[config.mk]
export PLATFORM = asap7
export DESIGN_NAME = execute_stage_module
export DESIGN_NICKNAME = d
export VERILOG_FILES = /design/src/rtl/riscv_pkg.sv /design/src/rtl/forwarding_unit_module.sv /design/src/rtl/execute_stage_module.sv
export SDC_FILE = /design/constraint.sdc
export NUM_CORES = 1
export LEC_CHECK = 0
export BUFFER_PORTS_ARGS = -buffer_cell BUFx2_ASAP7_75t_R
export CAP_MARGIN = 20
export CORE_MARGIN = 0.75
export CORE_UTILIZATION = 40
export CORNER = BC
export DETAILED_ROUTE_END_ITERATION = 16
export PLACE_DENSITY = 0.66
export SYNTH_ARGS = -nofsm -noshare
export SYNTH_HDL_FRONTEND = slang
export SYNTH_SLANG_ARGS = --single-unit
[constraint.sdc]
# times in ps, capacitances in fF
create_clock -name clk -period 1222 [get_ports clk]
set_input_delay 0 -clock clk [delete_from_list [all_inputs] [get_ports clk]]
set_output_delay 0 -clock clk [all_outputs]
set_load 2 [all_outputs]
[src/rtl/riscv_pkg.sv]
// Shared RISC-V pipeline definitions: ALU operation codes and forwarding
// mux selects used by the execute stage and the hazard logic.
package riscv_pkg;

   localparam logic [2:0] ALU_ADD = 3'b000;
   localparam logic [2:0] ALU_SUB = 3'b001;
   localparam logic [2:0] ALU_AND = 3'b010;
   localparam logic [2:0] ALU_OR  = 3'b011;
   localparam logic [2:0] ALU_SLT = 3'b101;

   localparam logic [1:0] FWD_RF  = 2'b00;
   localparam logic [1:0] FWD_WB  = 2'b01;
   localparam logic [1:0] FWD_MEM = 2'b10;

endpackage

[src/rtl/forwarding_unit_module.sv]
// Combinational RAW-hazard bypass selection for the two EX source operands.
// MEM wins over WB, and register x0 never forwards.
module forwarding_unit_module
   import riscv_pkg::*;
#(
   parameter int REG_AW = 5
) (
   input  logic [REG_AW-1:0] RS1_E,
   input  logic [REG_AW-1:0] RS2_E,
   input  logic [REG_AW-1:0] RdM,
   input  logic              RegWriteM,
   input  logic [REG_AW-1:0] RdW,
   input  logic              RegWriteW,
   output logic [1:0]        ForwardAE,
   output logic [1:0]        ForwardBE
);

   logic memValid;
   logic wbValid;

   assign memValid = RegWriteM && (RdM != '0);
   assign wbValid  = RegWriteW && (RdW != '0);

   always_comb begin
      ForwardAE = FWD_RF;
      ForwardBE = FWD_RF;
      if (memValid && (RdM == RS1_E)) begin
         ForwardAE = FWD_MEM;
      end else if (wbValid && (RdW == RS1_E)) begin
         ForwardAE = FWD_WB;
      end
      if (memValid && (RdM == RS2_E)) begin
         ForwardBE = FWD_MEM;
      end else if (wbValid && (RdW == RS2_E)) begin
         ForwardBE = FWD_WB;
      end
   end

endmodule

[src/rtl/execute_stage_module.sv]
// Execute stage: operand bypass, ALU, beq branch resolution and the EX/MEM
// pipeline register feeding the memory stage.
module execute_stage_module
   import riscv_pkg::*;
#(
   parameter int WIDTH  = 32,
   parameter int REG_AW = 5
) (
   input  logic              clk,
   input  logic              rst,
   input  logic              RegWriteE,
   input  logic              ResultSrcE,
   input  logic              MemWriteE,
   input  logic              BranchE,
   input  logic              ALUSrcE,
   input  logic [2:0]        ALUControlE,
   input  logic [WIDTH-1:0]  RD1_E,
   input  logic [WIDTH-1:0]  RD2_E,
   input  logic [WIDTH-1:0]  ImmExtE,
   input  logic [WIDTH-1:0]  PCE,
   input  logic [WIDTH-1:0]  PCPlus4E,
   input  logic [REG_AW-1:0] RS1_E,
   input  logic [REG_AW-1:0] RS2_E,
   input  logic [REG_AW-1:0] RdE,
   input  logic              RegWriteW,
   input  logic [REG_AW-1:0] RdW,
   input  logic [WIDTH-1:0]  ResultW,
   output logic              PCSrcE,
   output logic [WIDTH-1:0]  PCTargetE,
   output logic [1:0]        ForwardAE,
   output logic [1:0]        ForwardBE,
   output logic              RegWriteM,
   output logic              ResultSrcM,
   output logic              MemWriteM,
   output logic [WIDTH-1:0]  ALUResultM,
   output logic [WIDTH-1:0]  WriteDataM,
   output logic [WIDTH-1:0]  PCPlus4M,
   output logic [REG_AW-1:0] RdM
);

   logic [WIDTH-1:0]  srcAE;
   logic [WIDTH-1:0]  srcBE;
   logic [WIDTH-1:0]  writeDataE;
   logic [WIDTH-1:0]  aluResultE;
   logic              zeroE;

   logic              regWrite_q,  regWrite_d;
   logic              resultSrc_q, resultSrc_d;
   logic              memWrite_q,  memWrite_d;
   logic [WIDTH-1:0]  aluResult_q, aluResult_d;
   logic [WIDTH-1:0]  writeData_q, writeData_d;
   logic [WIDTH-1:0]  pcPlus4_q,   pcPlus4_d;
   logic [REG_AW-1:0] rd_q,        rd_d;

   // Bypass decisions look at the stage's own registered destination.
   forwarding_unit_module #(
      .REG_AW(REG_AW)
   ) u_forwarding (
      .RS1_E    (RS1_E),
      .RS2_E    (RS2_E),
      .RdM      (rd_q),
      .RegWriteM(regWrite_q),
      .RdW      (RdW),
      .RegWriteW(RegWriteW),
      .ForwardAE(ForwardAE),
      .ForwardBE(ForwardBE)
   );

   always_comb begin
      srcAE      = RD1_E;
      writeDataE = RD2_E;
      case (ForwardAE)
         FWD_WB:  srcAE = ResultW;
         FWD_MEM: srcAE = aluResult_q;
         default: srcAE = RD1_E;
      endcase
      case (ForwardBE)
         FWD_WB:  writeDataE = ResultW;
         FWD_MEM: writeDataE = aluResult_q;
         default: writeDataE = RD2_E;
      endcase
      srcBE = ALUSrcE ? ImmExtE : writeDataE;
   end

   // Unlisted operation codes deliberately yield zero.
   always_comb begin
      aluResultE = '0;
      case (ALUControlE)
         ALU_ADD: aluResultE = srcAE + srcBE;
         ALU_SUB: aluResultE = srcAE - srcBE;
         ALU_AND: aluResultE = srcAE & srcBE;
         ALU_OR:  aluResultE = srcAE | srcBE;
         ALU_SLT: aluResultE = {{(WIDTH-1){1'b0}}, ($signed(srcAE) < $signed(srcBE))};
         default: aluResultE = '0;
      endcase
   end

   assign zeroE     = (aluResultE == '0);
   assign PCSrcE    = BranchE & zeroE;
   assign PCTargetE = PCE + ImmExtE;

   always_comb begin
      regWrite_d  = RegWriteE;
      resultSrc_d = ResultSrcE;
      memWrite_d  = MemWriteE;
      aluResult_d = aluResultE;
      writeData_d = writeDataE;
      pcPlus4_d   = PCPlus4E;
      rd_d        = RdE;
   end

   always_ff @(posedge clk) begin
      if (rst) begin
         regWrite_q  <= 1'b0;
         resultSrc_q <= 1'b0;
         memWrite_q  <= 1'b0;
         aluResult_q <= '0;
         writeData_q <= '0;
         pcPlus4_q   <= '0;
         rd_q        <= '0;
      end else begin
         regWrite_q  <= regWrite_d;
         resultSrc_q <= resultSrc_d;
         memWrite_q  <= memWrite_d;
         aluResult_q <= aluResult_d;
         writeData_q <= writeData_d;
         pcPlus4_q   <= pcPlus4_d;
         rd_q        <= rd_d;
      end
   end

   assign RegWriteM  = regWrite_q;
   assign ResultSrcM = resultSrc_q;
   assign MemWriteM  = memWrite_q;
   assign ALUResultM = aluResult_q;
   assign WriteDataM = writeData_q;
   assign PCPlus4M   = pcPlus4_q;
   assign RdM        = rd_q;

endmodule
# [After elaboration in Yosys (flattened, before gate mapping)]
# Cells that the tools add are included.
[classes] mux=8 add_sub_neg=3 order_cmp=1 n_eq_ne=12 n_bitwise=3 reduce_logical=10
[op_table] op="$pmux W32 S5" count=1
[op_table] op="$pmux W32 S2" count=2
[op_table] op="$add A32 B32 Y32" count=2
[op_table] op="$and A32 B32 Y32" count=1
[op_table] op="$logic_not A32 Y1" count=1
[op_table] op="$lt A32 B32 Y1" count=1
[op_table] op="$mux W32" count=1
[op_table] op="$or A32 B32 Y32" count=1
[op_table] op="$sub A32 B32 Y32" count=1
[op_table] op="$eq A5 B5 Y1" count=4
[op_table] op="$reduce_bool A5 Y1" count=2
[op_table] op="$eq A3 B2 Y1 const B" count=2
[op_table] op="$logic_and A1 B1 Y1" count=6
[op_table] op="$eq A2 B1 Y1 const B" count=2
[op_table] op="$eq A2 B2 Y1 const B" count=2
[op_table] op="$mux W2" count=2
[op_table] op="$eq A3 B1 Y1 const B" count=1
[op_table] op="$eq A3 B3 Y1 const B" count=1
[op_table] op="$logic_not A3 Y1" count=1
[op_table] op="$mux W1" count=2
[op_table] op="$and A1 B1 Y1" count=1
[totals] register_bits=104 output_inout_bits=141

# [Depth between registers and ports, before layout]
# Gate-level depths: netlist of run 1.
[depth] ltp_word=12 ltp_mapped=22

# [Cells and area by module]
# A second synthesis of run 1 with hierarchy kept.
[hier_totals] cells_unflattened=1681 area_unflattened_um2=195.853
[modules_own_cells] mod="execute_stage_module" area_each_um2=191.013 cells_per_inst=1650 n_inst=1 seq_area_each_um2=30.326
[modules_own_cells] mod="forwarding_unit_module" area_each_um2=4.841 cells_per_inst=31 n_inst=1 seq_area_each_um2=0.000

# [Least setup slack after synthesis of run 1]
# No wires, ideal clock.
[synth_timing] path_kind="flip-flop to output port" start="register rd_q[3], in the netlist RdM[3]" end="output PCSrcE" arrival_ps=500.3 path_buffers=1 stages_incl_launch_ff=22 required_time_ps=1222.0 setup_slack_ps=721.7 path_cell_list="DFFHQNx1 -> AND5x1 -> OR5x2 -> OR2x6 -> INVx5 -> BUFx12f -> OA31x2 -> AO21x1 -> AND2x2 -> FAx1 -> INVx1 -> MAJx2 -> MAJx2 -> XNOR2x2 -> AO221x1 -> OR5x1 -> OR3x1 -> NOR2x1 -> AND4x1 -> AND5x1 -> AND4x1 -> AND4x2"
[synth_between] elab_chain_len=11 elab_cells_between_ends=23
[synth_rtl] item="start: declaration" line_no="execute_stage_module.sv:53" rtl="logic [REG_AW-1:0] rd_q, rd_d;"
[synth_rtl] item="start signal: assignment" line_no="execute_stage_module.sv:128" rtl="rd_q <= rd_d;"
[synth_rtl] item="$reduce_bool A5 Y1" line_no="forwarding_unit_module.sv:21" rtl="assign memValid = RegWriteM && (RdM != '0);"
[synth_rtl] item="$logic_and A1 B1 Y1" line_no="forwarding_unit_module.sv:21"
[synth_rtl] item="$logic_and A1 B1 Y1" line_no="forwarding_unit_module.sv:32" rtl="if (memValid && (RdM == RS2_E)) begin"
[synth_rtl] item="$mux W2" line_no="forwarding_unit_module.sv:32"
[synth_rtl] item="$eq A2 B2 Y1 or $eq A2 B1 Y1 (tied branches)" line_no="execute_stage_module.sv:77" rtl="case (ForwardBE)"
[synth_rtl] item="$pmux W32 S2" line_no="execute_stage_module.sv:77"
[synth_rtl] item="$mux W32" line_no="execute_stage_module.sv:82" rtl="srcBE = ALUSrcE ? ImmExtE : writeDataE;"
[synth_rtl] item="$sub A32 B32 Y32 (tied with other cells)" line_no="execute_stage_module.sv:90" rtl="ALU_SUB: aluResultE = srcAE - srcBE;"
[synth_rtl] item="$pmux W32 S5 (*)" line_no="execute_stage_module.sv:88" rtl="case (ALUControlE)"
[synth_rtl] item="$logic_not A32 Y1 (*)" line_no="execute_stage_module.sv:98" rtl="assign zeroE = (aluResultE == '0);"
[synth_rtl] item="$and A1 B1 Y1 (*)" line_no="execute_stage_module.sv:99" rtl="assign PCSrcE = BranchE & zeroE;"
[synth_rtl] item="end: declaration" line_no="execute_stage_module.sv:28" rtl="output logic PCSrcE,"
# Every way passes the cells marked *; elsewhere a longest branch is shown, timed or not.

# [Worst setup path after layout of run 1]
[layout_timing] start="register rd_q[2], in the netlist RdM[2]" end="output PCSrcE"
# The elaborated chain is that of the path after synthesis.

==> impl_metrics.prom, run 1 <==
# TYPE chip_impl_metric gauge
chip_impl_info{name="run_status",value="finished clean"} 1
chip_impl_metric{name="cellPowerDensity",unit="nW/um^2"} 2510
chip_impl_metric{name="r2r_slack",unit="ps"} 624
chip_impl_metric{name="route.final.wire_length",unit="microns"} 6440
chip_impl_info{name="crit_path_cell_trace",value="AND5x1 > NOR2x1 > NAND2x1 > INVx1 > AO222x2 > AND2x2 > FAx1 > INVx1 > MAJx2 > MAJx2 > XNOR2x2 > AO221x1 > OR5x1 > OR3x1 > NOR2x1 > AND4x1 > AND5x1 > AND4x1 > AND4x2 > BUFx2"} 1
chip_impl_metric{name="synth_warnings",unit=""} 1
chip_impl_metric{name="finalWorstPathRequiredPeriod",unit="ps"} 710
chip_impl_metric{name="grt_remaining_overflow",unit=""} 0
chip_impl_metric{name="drv_slew",unit=""} 0
chip_impl_metric{name="worst_path_max_stage_delay",unit="ps"} 90
chip_impl_metric{name="timing_hold_violations_final",unit=""} 0
chip_impl_metric{name="fill_cells",unit=""} 2441
chip_impl_metric{name="initial_utilization",unit="%"} 40.4
chip_impl_metric{name="placement_rows",unit=""} 81
chip_impl_metric{name="place_congestion",unit=""} 0.606
chip_impl_metric{name="cts_resized",unit=""} 0
chip_impl_metric{name="wire_length_of_the_first_global_routing_pass",unit="microns"} 9360
chip_impl_info{name="rsz0062_at_grt",value="false"} 1
chip_impl_metric{name="worst-slew-pin-transition",unit="ps"} 198
chip_impl_metric{name="die_x",unit="microns"} 23.5
chip_impl_metric{name="synth.cell_area",unit="sq um"} 194
chip_impl_info{name="hold_path.startpoint",value="RD2_E[10]"} 1
chip_impl_info{name="mostFrequentLayoutCells",value="BUFx2_ASAP7_75t_R (585), INVx1_ASAP7_75t_R (220), AND2x2_ASAP7_75t_R (178)"} 1
chip_impl_metric{name="grt_start_max_net_pins",unit=""} 91
chip_impl_metric{name="ff_latch_area",unit="sq um"} 30.3
chip_impl_metric{name="finish.cell_count_without_fillers",unit=""} 2335
chip_impl_metric{name="detail-route-antenna-nets",unit=""} 0
chip_impl_metric{name="final_nets",unit=""} 2396
chip_impl_metric{name="ctsHtreeMaxLevel",unit=""} 3
chip_impl_metric{name="vias_per_cell",unit=""} 7.76
chip_impl_metric{name="worst_path_required_time",unit="ps"} 1222
chip_impl_info{name="ys_dominant_reg_cell",value="DFFHQNx1_ASAP7_75t_R"} 1
chip_impl_metric{name="postCtsSetupBuffers",unit=""} 0
chip_impl_metric{name="synth_sequential_area_ratio",unit="%"} 15.6
chip_impl_metric{name="final.setup.tns",unit="ps"} 0
chip_impl_metric{name="clkSlewWorstSetupHoldPaths",unit="ps"} 17
chip_impl_metric{name="io_pins",unit=""} 364
chip_impl_info{name="timing.critical_path.to_type",value="output pin"} 1
chip_impl_metric{name="cap_viol_max_count",unit=""} 0
chip_impl_metric{name="tritoncts.num_buffers",unit=""} 9
chip_impl_metric{name="die_y",unit="microns"} 23.5
chip_impl_metric{name="p_leak",unit="uW"} 0.157
chip_impl_metric{name="max_slew_margin_vs_limit",unit="%"} 38.1
chip_impl_metric{name="clk-insertion-delay-late",unit="ps"} 46
chip_impl_info{name="crit_path_start_kind",value="flip-flop"} 1
chip_impl_metric{name="place_inst",unit=""} 2095
chip_impl_info{name="standard_cell_with_the_maximum_stage_delay_on_the_critical_path",value="INVx1_ASAP7_75t_R"} 1
chip_impl_metric{name="timing.hold.ws",unit="ps"} 3.32
chip_impl_metric{name="synth.avg_cell_area",unit="sq um"} 0.117
chip_impl_metric{name="total_of_endpoints_with_negative_setup_slack_in_the_final_report",unit=""} 0
chip_impl_metric{name="detailedRoute.firstPassIterationCount",unit=""} 4
chip_impl_metric{name="min_period_over_period",unit="%"} 58.1
chip_impl_metric{name="worstPathArrival",unit="ps"} 710
chip_impl_metric{name="post_route_cells_drive_above_1_share",unit="%"} 62.4
chip_impl_info{name="cts_root_buf",value="BUFx8_ASAP7_75t_R"} 1
chip_impl_metric{name="synthesized_flop_and_latch_total",unit=""} 104
chip_impl_metric{name="achievable-frequency",unit="GHz"} 1.41
chip_impl_metric{name="design.die.area",unit="sq um"} 554
chip_impl_metric{name="max-clock-path-buffers",unit=""} 2
chip_impl_info{name="cts_tree",value="built"} 1
chip_impl_metric{name="fin_util",unit="%"} 49.4
chip_impl_metric{name="core-area",unit="sq um"} 481
chip_impl_metric{name="post_synth_inst_count",unit=""} 1657
chip_impl_metric{name="clock_skew",unit="ps"} 3.38
chip_impl_metric{name="worst-path-max-fanout",unit=""} 32
chip_impl_metric{name="drt_iter0_markers",unit=""} 386
chip_impl_metric{name="detail_route.drc_violations",unit=""} 0
chip_impl_metric{name="cts_num_sinks",unit=""} 104
chip_impl_metric{name="synth.lib_cells_used.distinct",unit=""} 49
chip_impl_metric{name="multi_input_comb_area",unit="sq um"} 147
chip_impl_info{name="setup.worst_path.class",value="flip-flop to output pin"} 1
chip_impl_metric{name="number_of_nets_produced_by_synthesis",unit=""} 1885
chip_impl_metric{name="post-dp-hpwl",unit="microns"} 5060
chip_impl_info{name="worst_hold_path_type",value="input pin to flip-flop"} 1
chip_impl_metric{name="first_global_vias",unit=""} 16600
chip_impl_metric{name="routed_wire_length_per_instance",unit="microns"} 2.76
chip_impl_metric{name="vdd_drop_max",unit="V"} 0.00149
chip_impl_metric{name="flow.area_growth_from_synthesis",unit="%"} 22.2
chip_impl_metric{name="groute.usage.overall",unit="%"} 13.5
chip_impl_metric{name="io_buffer_count",unit=""} 363
chip_impl_metric{name="ys_async_sr_fraction",unit="%"} 0
chip_impl_info{name="layout.cells.most_common",value="BUFx2_ASAP7_75t_R"} 1
chip_impl_info{name="worstSetupStartpoint",value="RdM[2]"} 1
chip_impl_metric{name="num_vias",unit=""} 18100
chip_impl_metric{name="insertedDiodeCount",unit=""} 0
chip_impl_info{name="rr_startpoint",value="RdM[2]"} 1
-- per-layer routing --
layer | GRT usage (%) | up-vias | wire length [microns]
M1 | - | 6777 | -
M2 | 28.2 | 9726 | 2190
M3 | 28.9 | 1342 | 3180
M4 | 4.31 | 268 | 736
M5 | 4.00 | 0 | 336
M6 | 0 | 0 | 0
M7 | 0 | - | 0
-- layout make-up --
type,instances,area share (%)
flip-flops and latches,104,12.8
inverters,222,4.12
clock inverters,6,0.221
multi-input cells,1241,61.8
clock buffers,10,0.713
repair buffers,590,18.3
well taps,162,1.99
-- stage by stage --
step	power, uW	setup WS, ps	area [sq um]
floorplan	419	722	194
global placement	486	558	218
detailed placement	487	553	218
CTS	592	521	237
global route	609	492	237
finish	595	512	237
-- synth_stat cells, drive strengths merged, types with 6 or more instances --
library cell / n / area, sq um
AND3: 61 / 5.37
OA222: 33 / 5.77
MAJ: 83 / 10.9
AO21: 89 / 7.83
AND2: 178 / 15.6
OR4: 9 / 0.919
INV: 222 / 9.77
AOI221: 7 / 1.43
NAND2: 62 / 5.42
AND5: 7 / 0.816
AOI211: 6 / 1.05
NOR2: 56 / 4.90
OR3: 62 / 5.42
DFFHQN: 104 / 30.3
OA211: 34 / 3.97
XOR2: 46 / 7.38
AO222: 22 / 3.85
AND4: 14 / 1.44
OAI22: 6 / 0.875
AOI21: 29 / 3.38
OR2: 64 / 5.69
AO32: 9 / 1.05
AO221: 18 / 2.62
BUF: 90 / 7.39
OA21: 110 / 11.2
OA31: 32 / 7.00
OAI21: 18 / 2.10
XNOR2: 122 / 19.7
AO22: 12 / 1.59
OR5: 9 / 1.06
AO211: 15 / 3.50
-- registers in the layout (all words and copies together) (netlist names) --
name        count
ALUResultM     32
ResultSrcM      1
RdM             5
MemWriteM       1
PCPlus4M       32
RegWriteM       1
WriteDataM     32
-- power breakdown --
| group | switching [uW] | total, uW | internal, uW |
|---|---|---|---|
| logic | 173 | 362 | 189 |
| clock network | 52.2 | 90.8 | 38.6 |
| registers | 4.29 | 142 | 138 |
-- critical path, delay by kind of cell, from the launching register on --
kind            cells  cell delay, ps
compound gates      2              79
xor+xnor            1              20
fa+ha+maj           3              71
buf+inv             3             116
flops               1              50
simple gates       11             310
-- cells by family after synthesis --
logic type	Yosys count	share of synthesized area (%)
flip-flops	104	15.6
XOR/XNOR	168	14.0
AND/OR/NAND/NOR	529	24.6
buffers and inverters	312	8.83
AO/OA/AOI/OAI	456	30.9
adder cells (fa/ha/maj)	88	6.13
-- final timing paths --
kind	end	cells after the start
min	WriteDataM[10]	4
min reg2reg	WriteDataM[30]	3
max	PCSrcE	20
max reg2reg	ALUResultM[24]	18
-- timing repair --
| item | CTS | global route |
|---|---|---|
| hold buffers | 222 | 0 |
| endpoints found under the hold margin | 80 | 0 |
| setup endpoints to repair | 0 | 0 |
(Power assumes the default switching activity.)
==> run 2: changes to the inputs <==
--- a/config.mk
+++ b/config.mk
@@ -5,13 +5,14 @@
 export SDC_FILE = /design/constraint.sdc
 export NUM_CORES = 1
 export LEC_CHECK = 0
+export ABC_AREA = 1
 export BUFFER_PORTS_ARGS = -buffer_cell BUFx2_ASAP7_75t_R
 export CAP_MARGIN = 20
 export CORE_MARGIN = 0.75
 export CORE_UTILIZATION = 40
 export CORNER = BC
 export DETAILED_ROUTE_END_ITERATION = 16
-export PLACE_DENSITY = 0.66
+export PLACE_DENSITY = 0.65
 export SYNTH_ARGS = -nofsm -noshare
 export SYNTH_HDL_FRONTEND = slang
 export SYNTH_SLANG_ARGS = --single-unit
==> constraint.sdc (replaced) <==
# times in ps, capacitances in fF
create_clock -name clk -period 735 [get_ports clk]
set_input_delay 0 -clock clk [delete_from_list [all_inputs] [get_ports clk]]
set_output_delay 0 -clock clk [all_outputs]
set_load 2 [all_outputs]
==> impl_metrics.prom, run 2 <==
# TYPE chip_impl_metric gauge
chip_impl_metric{name="insertedDiodeCount",unit=""} 0
chip_impl_metric{name="r2r_slack",unit="ps"} 181
chip_impl_metric{name="worst-slew-pin-transition",unit="ps"} 221
chip_impl_metric{name="place_inst",unit=""} 2662
chip_impl_metric{name="power_frac_clock",unit="%"} 17.1
chip_impl_metric{name="clk-insertion-delay-late",unit="ps"} 49
chip_impl_metric{name="routed_wire_length_per_instance",unit="microns"} 2.66
chip_impl_metric{name="yosysTopAreaCellShare",unit="%"} 13.2
chip_impl_metric{name="vias_per_cell",unit=""} 7.28
chip_impl_metric{name="design.die.area",unit="sq um"} 650
chip_impl_info{name="cpLargestDelayFamily",value="simple AND/OR/NAND/NOR gates"} 1
chip_impl_metric{name="place_congestion",unit=""} 0.641
chip_impl_metric{name="xor_xnor_cell_area_share_of_the_yosys_netlist",unit="%"} 7.59
chip_impl_metric{name="drv_slew",unit=""} 0
chip_impl_metric{name="synth_compound_gate_area_share",unit="%"} 29.9
chip_impl_metric{name="synth_sequential_area_ratio",unit="%"} 13.2
chip_impl_metric{name="tritoncts.num_buffers",unit=""} 9
chip_impl_metric{name="route.final.wire_length",unit="microns"} 7860
chip_impl_metric{name="cellPowerDensity",unit="nW/um^2"} 3740
chip_impl_info{name="rr_endpoint",value="ALUResultM[30]"} 1
chip_impl_metric{name="p_int",unit="uW"} 555
chip_impl_metric{name="synth_fa_ha_area_share",unit="%"} 0.785
chip_impl_info{name="rr_startpoint",value="RdM[3]"} 1
chip_impl_metric{name="detail-route-antenna-nets",unit=""} 0
chip_impl_metric{name="postCtsSetupBuffers",unit=""} 0
chip_impl_metric{name="finish.cell_count_without_fillers",unit=""} 2952
chip_impl_info{name="worstSetupStartpoint",value="RdM[3]"} 1
chip_impl_metric{name="min_period_over_period",unit="%"} 87.9
chip_impl_info{name="cts_tree",value="built"} 1
chip_impl_metric{name="first_global_vias",unit=""} 19800
chip_impl_metric{name="detailedRoute.firstPassIterationCount",unit=""} 4
chip_impl_info{name="critPathMostFrequentCell",value="OAI21x1_ASAP7_75t_R"} 1
chip_impl_metric{name="initial_utilization",unit="%"} 40.4
chip_impl_metric{name="post_route_cells_drive_above_1_share",unit="%"} 39.6
chip_impl_metric{name="achievable-frequency",unit="GHz"} 1.55
chip_impl_info{name="min_delay_worst_endpoint",value="WriteDataM[2]"} 1
chip_impl_metric{name="power.share.combinational",unit="%"} 60.7
chip_impl_metric{name="synth.cell_area",unit="sq um"} 230
chip_impl_metric{name="path_buf_inv",unit=""} 2
chip_impl_metric{name="p_leak",unit="uW"} 0.175
chip_impl_metric{name="worst_path_required_time",unit="ps"} 735
chip_impl_metric{name="routed-wl-m4",unit="microns"} 1040
chip_impl_metric{name="cts_num_sinks",unit=""} 104
chip_impl_info{name="timing.critical_path.to_type",value="output pin"} 1
chip_impl_metric{name="grt_start_max_net_pins",unit=""} 87
chip_impl_metric{name="ys_async_sr_fraction",unit="%"} 0
chip_impl_metric{name="netSwitchingPower",unit="uW"} 497
chip_impl_metric{name="max_slew_margin_vs_limit",unit="%"} 30.9
chip_impl_metric{name="post-dp-hpwl",unit="microns"} 6220
chip_impl_metric{name="cap_viol_max_count",unit=""} 0
chip_impl_metric{name="flow.area_growth_from_synthesis",unit="%"} 22.2
chip_impl_metric{name="worst-r2r-cell-count",unit=""} 22
chip_impl_info{name="mostFrequentLayoutCells",value="BUFx2_ASAP7_75t_R (636), INVx1_ASAP7_75t_R (359), NAND2x1_ASAP7_75t_R (282)"} 1
chip_impl_metric{name="detail_route.drc_violations",unit=""} 0
chip_impl_metric{name="ctsHtreeMaxLevel",unit=""} 3
chip_impl_info{name="run_status",value="finished clean"} 1
chip_impl_info{name="cts_root_buf",value="BUFx8_ASAP7_75t_R"} 1
chip_impl_info{name="main_combinational_cell_family_by_area_after_synthesis",value="simple AND/OR/NAND/NOR gates"} 1
chip_impl_info{name="crit_path_cell_trace",value="NAND3x1 > OAI21x1 > INVx2 > NAND3x2 > NAND2x2 > NOR2x1 > OAI21x1 > NAND2x1 > FAx1 > AOI21x1 > OAI21x1 > NOR2x1 > OAI21x1 > NAND2x2 > NOR2x1 > OAI21x1 > NAND2x1 > NOR3x1 > NAND3x1 > NOR2x1 > NAND2x1 > NOR2x2 > BUFx2"} 1
chip_impl_info{name="hold_path.startpoint",value="ResultW[2]"} 1
chip_impl_metric{name="groute.usage.overall",unit="%"} 14.5
chip_impl_metric{name="total_power",unit="uW"} 1050
chip_impl_metric{name="wire_length_of_the_first_global_routing_pass",unit="microns"} 11500
chip_impl_metric{name="die_y",unit="microns"} 25.5
chip_impl_metric{name="num_vias",unit=""} 21500
chip_impl_info{name="rsz0062_at_grt",value="false"} 1
chip_impl_metric{name="placement_rows",unit=""} 88
chip_impl_metric{name="timing_hold_violations_final",unit=""} 0
chip_impl_metric{name="synth_warnings",unit=""} 1
chip_impl_metric{name="clkSlewWorstSetupHoldPaths",unit="ps"} 20
chip_impl_metric{name="wl_m2",unit="microns"} 2820
chip_impl_metric{name="io_pins",unit=""} 364
chip_impl_metric{name="synthSimpleGateAreaFrac",unit="%"} 38.9
chip_impl_info{name="synth_common_cells",value="INVx1_ASAP7_75t_R (361), NAND2x1_ASAP7_75t_R (282), NOR2x1_ASAP7_75t_R (270), AOI21x1_ASAP7_75t_R (226), OAI21x1_ASAP7_75t_R (223)"} 1
chip_impl_metric{name="post_synth_inst_count",unit=""} 2172
chip_impl_info{name="post-synth-top-area-cell",value="DFFHQNx1_ASAP7_75t_R"} 1
chip_impl_metric{name="post_layout_worst_setup_margin",unit="ps"} 88.7
chip_impl_metric{name="finalWorstPathRequiredPeriod",unit="ps"} 646
chip_impl_metric{name="wl_m3",unit="microns"} 3730
chip_impl_info{name="worst_hold_path_type",value="input pin to flip-flop"} 1
chip_impl_info{name="layout.cells.most_common",value="BUFx2_ASAP7_75t_R"} 1
chip_impl_metric{name="worst_path_max_stage_delay",unit="ps"} 61
chip_impl_metric{name="place_ws",unit="ps"} 162
chip_impl_metric{name="drt_iter0_markers",unit=""} 264
chip_impl_metric{name="worst-path-max-fanout",unit=""} 19
chip_impl_info{name="ys_dominant_reg_cell",value="DFFHQNx1_ASAP7_75t_R"} 1
chip_impl_info{name="setup.worst_path.class",value="flip-flop to output pin"} 1
chip_impl_metric{name="p_seq_share",unit="%"} 22.2
chip_impl_metric{name="vdd_drop_max",unit="V"} 0.00163
chip_impl_info{name="netlist_top_cells_area",value="DFFHQNx1_ASAP7_75t_R (13%), AOI21x1_ASAP7_75t_R (11%), OAI21x1_ASAP7_75t_R (11%)"} 1
chip_impl_metric{name="worstPathArrival",unit="ps"} 646
chip_impl_metric{name="die_x",unit="microns"} 25.5
chip_impl_metric{name="worst_hold_path.num_cells",unit=""} 5
chip_impl_metric{name="number_of_nets_produced_by_synthesis",unit=""} 2400
chip_impl_metric{name="total_of_endpoints_with_negative_setup_slack_in_the_final_report",unit=""} 0
chip_impl_metric{name="core-area",unit="sq um"} 570
chip_impl_metric{name="synth.lib_cells_used.distinct",unit=""} 37
chip_impl_metric{name="swShare",unit="%"} 47.2
chip_impl_metric{name="grt_remaining_overflow",unit=""} 0
chip_impl_metric{name="synth.avg_cell_area",unit="sq um"} 0.106
chip_impl_metric{name="io_buffer_count",unit=""} 363
chip_impl_metric{name="max-clock-path-buffers",unit=""} 2
chip_impl_metric{name="final.setup.tns",unit="ps"} 0
chip_impl_info{name="synth_most_common_cell",value="INVx1_ASAP7_75t_R"} 1
chip_impl_metric{name="synthesized_flop_and_latch_total",unit=""} 104
chip_impl_metric{name="final_nets",unit=""} 2999
chip_impl_metric{name="clock_skew",unit="ps"} 5.70
chip_impl_info{name="crit_path_start_kind",value="flip-flop"} 1
chip_impl_info{name="standard_cell_with_the_maximum_stage_delay_on_the_critical_path",value="NAND2x2_ASAP7_75t_R"} 1
run 2: layer usage:
layer / vias up / global-route usage [%] / share of wire, %
M1: 8065 / - / -
M2: 11500 / 32.6 / 36
M3: 1621 / 29.7 / 47
M4: 265 / 4.42 / 13
M5: 4 / 3.38 / 3.5
M6: 0 / 0 / 0
M7: - / 0 / 0
run 2: timing repair:
action | 4_1_cts | 5_1_grt
hold buffers | 273 | 0
gates resized for setup | 0 | 0
endpoints found under the hold margin | 74 | 0
run 2: per-stage QoR:
step                cell area, sq um  util (%)  hold WS, ps
CTS                              281      49.3       0.0345
floorplan                        230         -         2.15
global route                     281      49.4         1.00
detailed placement               257      45.2         13.8
finish                           281      49.4         1.69
global placement                 257      45.2         13.7
run 2: cell families after synthesis:
| family | Yosys count |
|---|---|
| AOI/OAI and AO/OA | 606 |
| xor gates and xnor gates | 109 |
| adders and majority gates | 11 |
| buffers and inverters | 437 |
| DFF | 104 |
| and+or+nand+nor | 905 |
run 2: worst max path at each step:
stage                         to  slack, ps  cells after the start
final                     PCSrcE         89                     23
after global routing      PCSrcE         74                     23
after CTS                 PCSrcE        106                     28
after detailed placement  PCSrcE        162                     28
after global placement    PCSrcE        162                     23
after floorplan           PCSrcE        273                     24
run 2: worst register-to-register path, delay by kind of cell, from the launching register on:
| kind | cells | stage delay [ps] |
|---|---|---|
| buffers and inverters | 2 | 65 |
| flip-flops | 1 | 56 |
| AND/OR/NAND/NOR | 11 | 264 |
| adder cells (fa/ha/maj) | 1 | 25 |
| AO/OA/AOI/OAI | 8 | 137 |
run 2: area by class of cell:
class,instances,area [sq um]
sequential,104,30.3
clock inverter,7,2.33
multi-input combinational,1631,178
fill,2900,288
tap,176,5.13
timing repair buffer,642,47.1
inverter,383,17.2
clock buffer,9,1.57
run 2: power by group through the flow:
stage | Sequential [uW] | Clock, uW | Combinational [uW]
floorplan | 240 | 0 | 473
global placement | 241 | 0 | 597
detailed placement | 241 | 0 | 599
CTS | 234 | 179 | 633
global route | 235 | 185 | 661
finish | 234 | 179 | 639
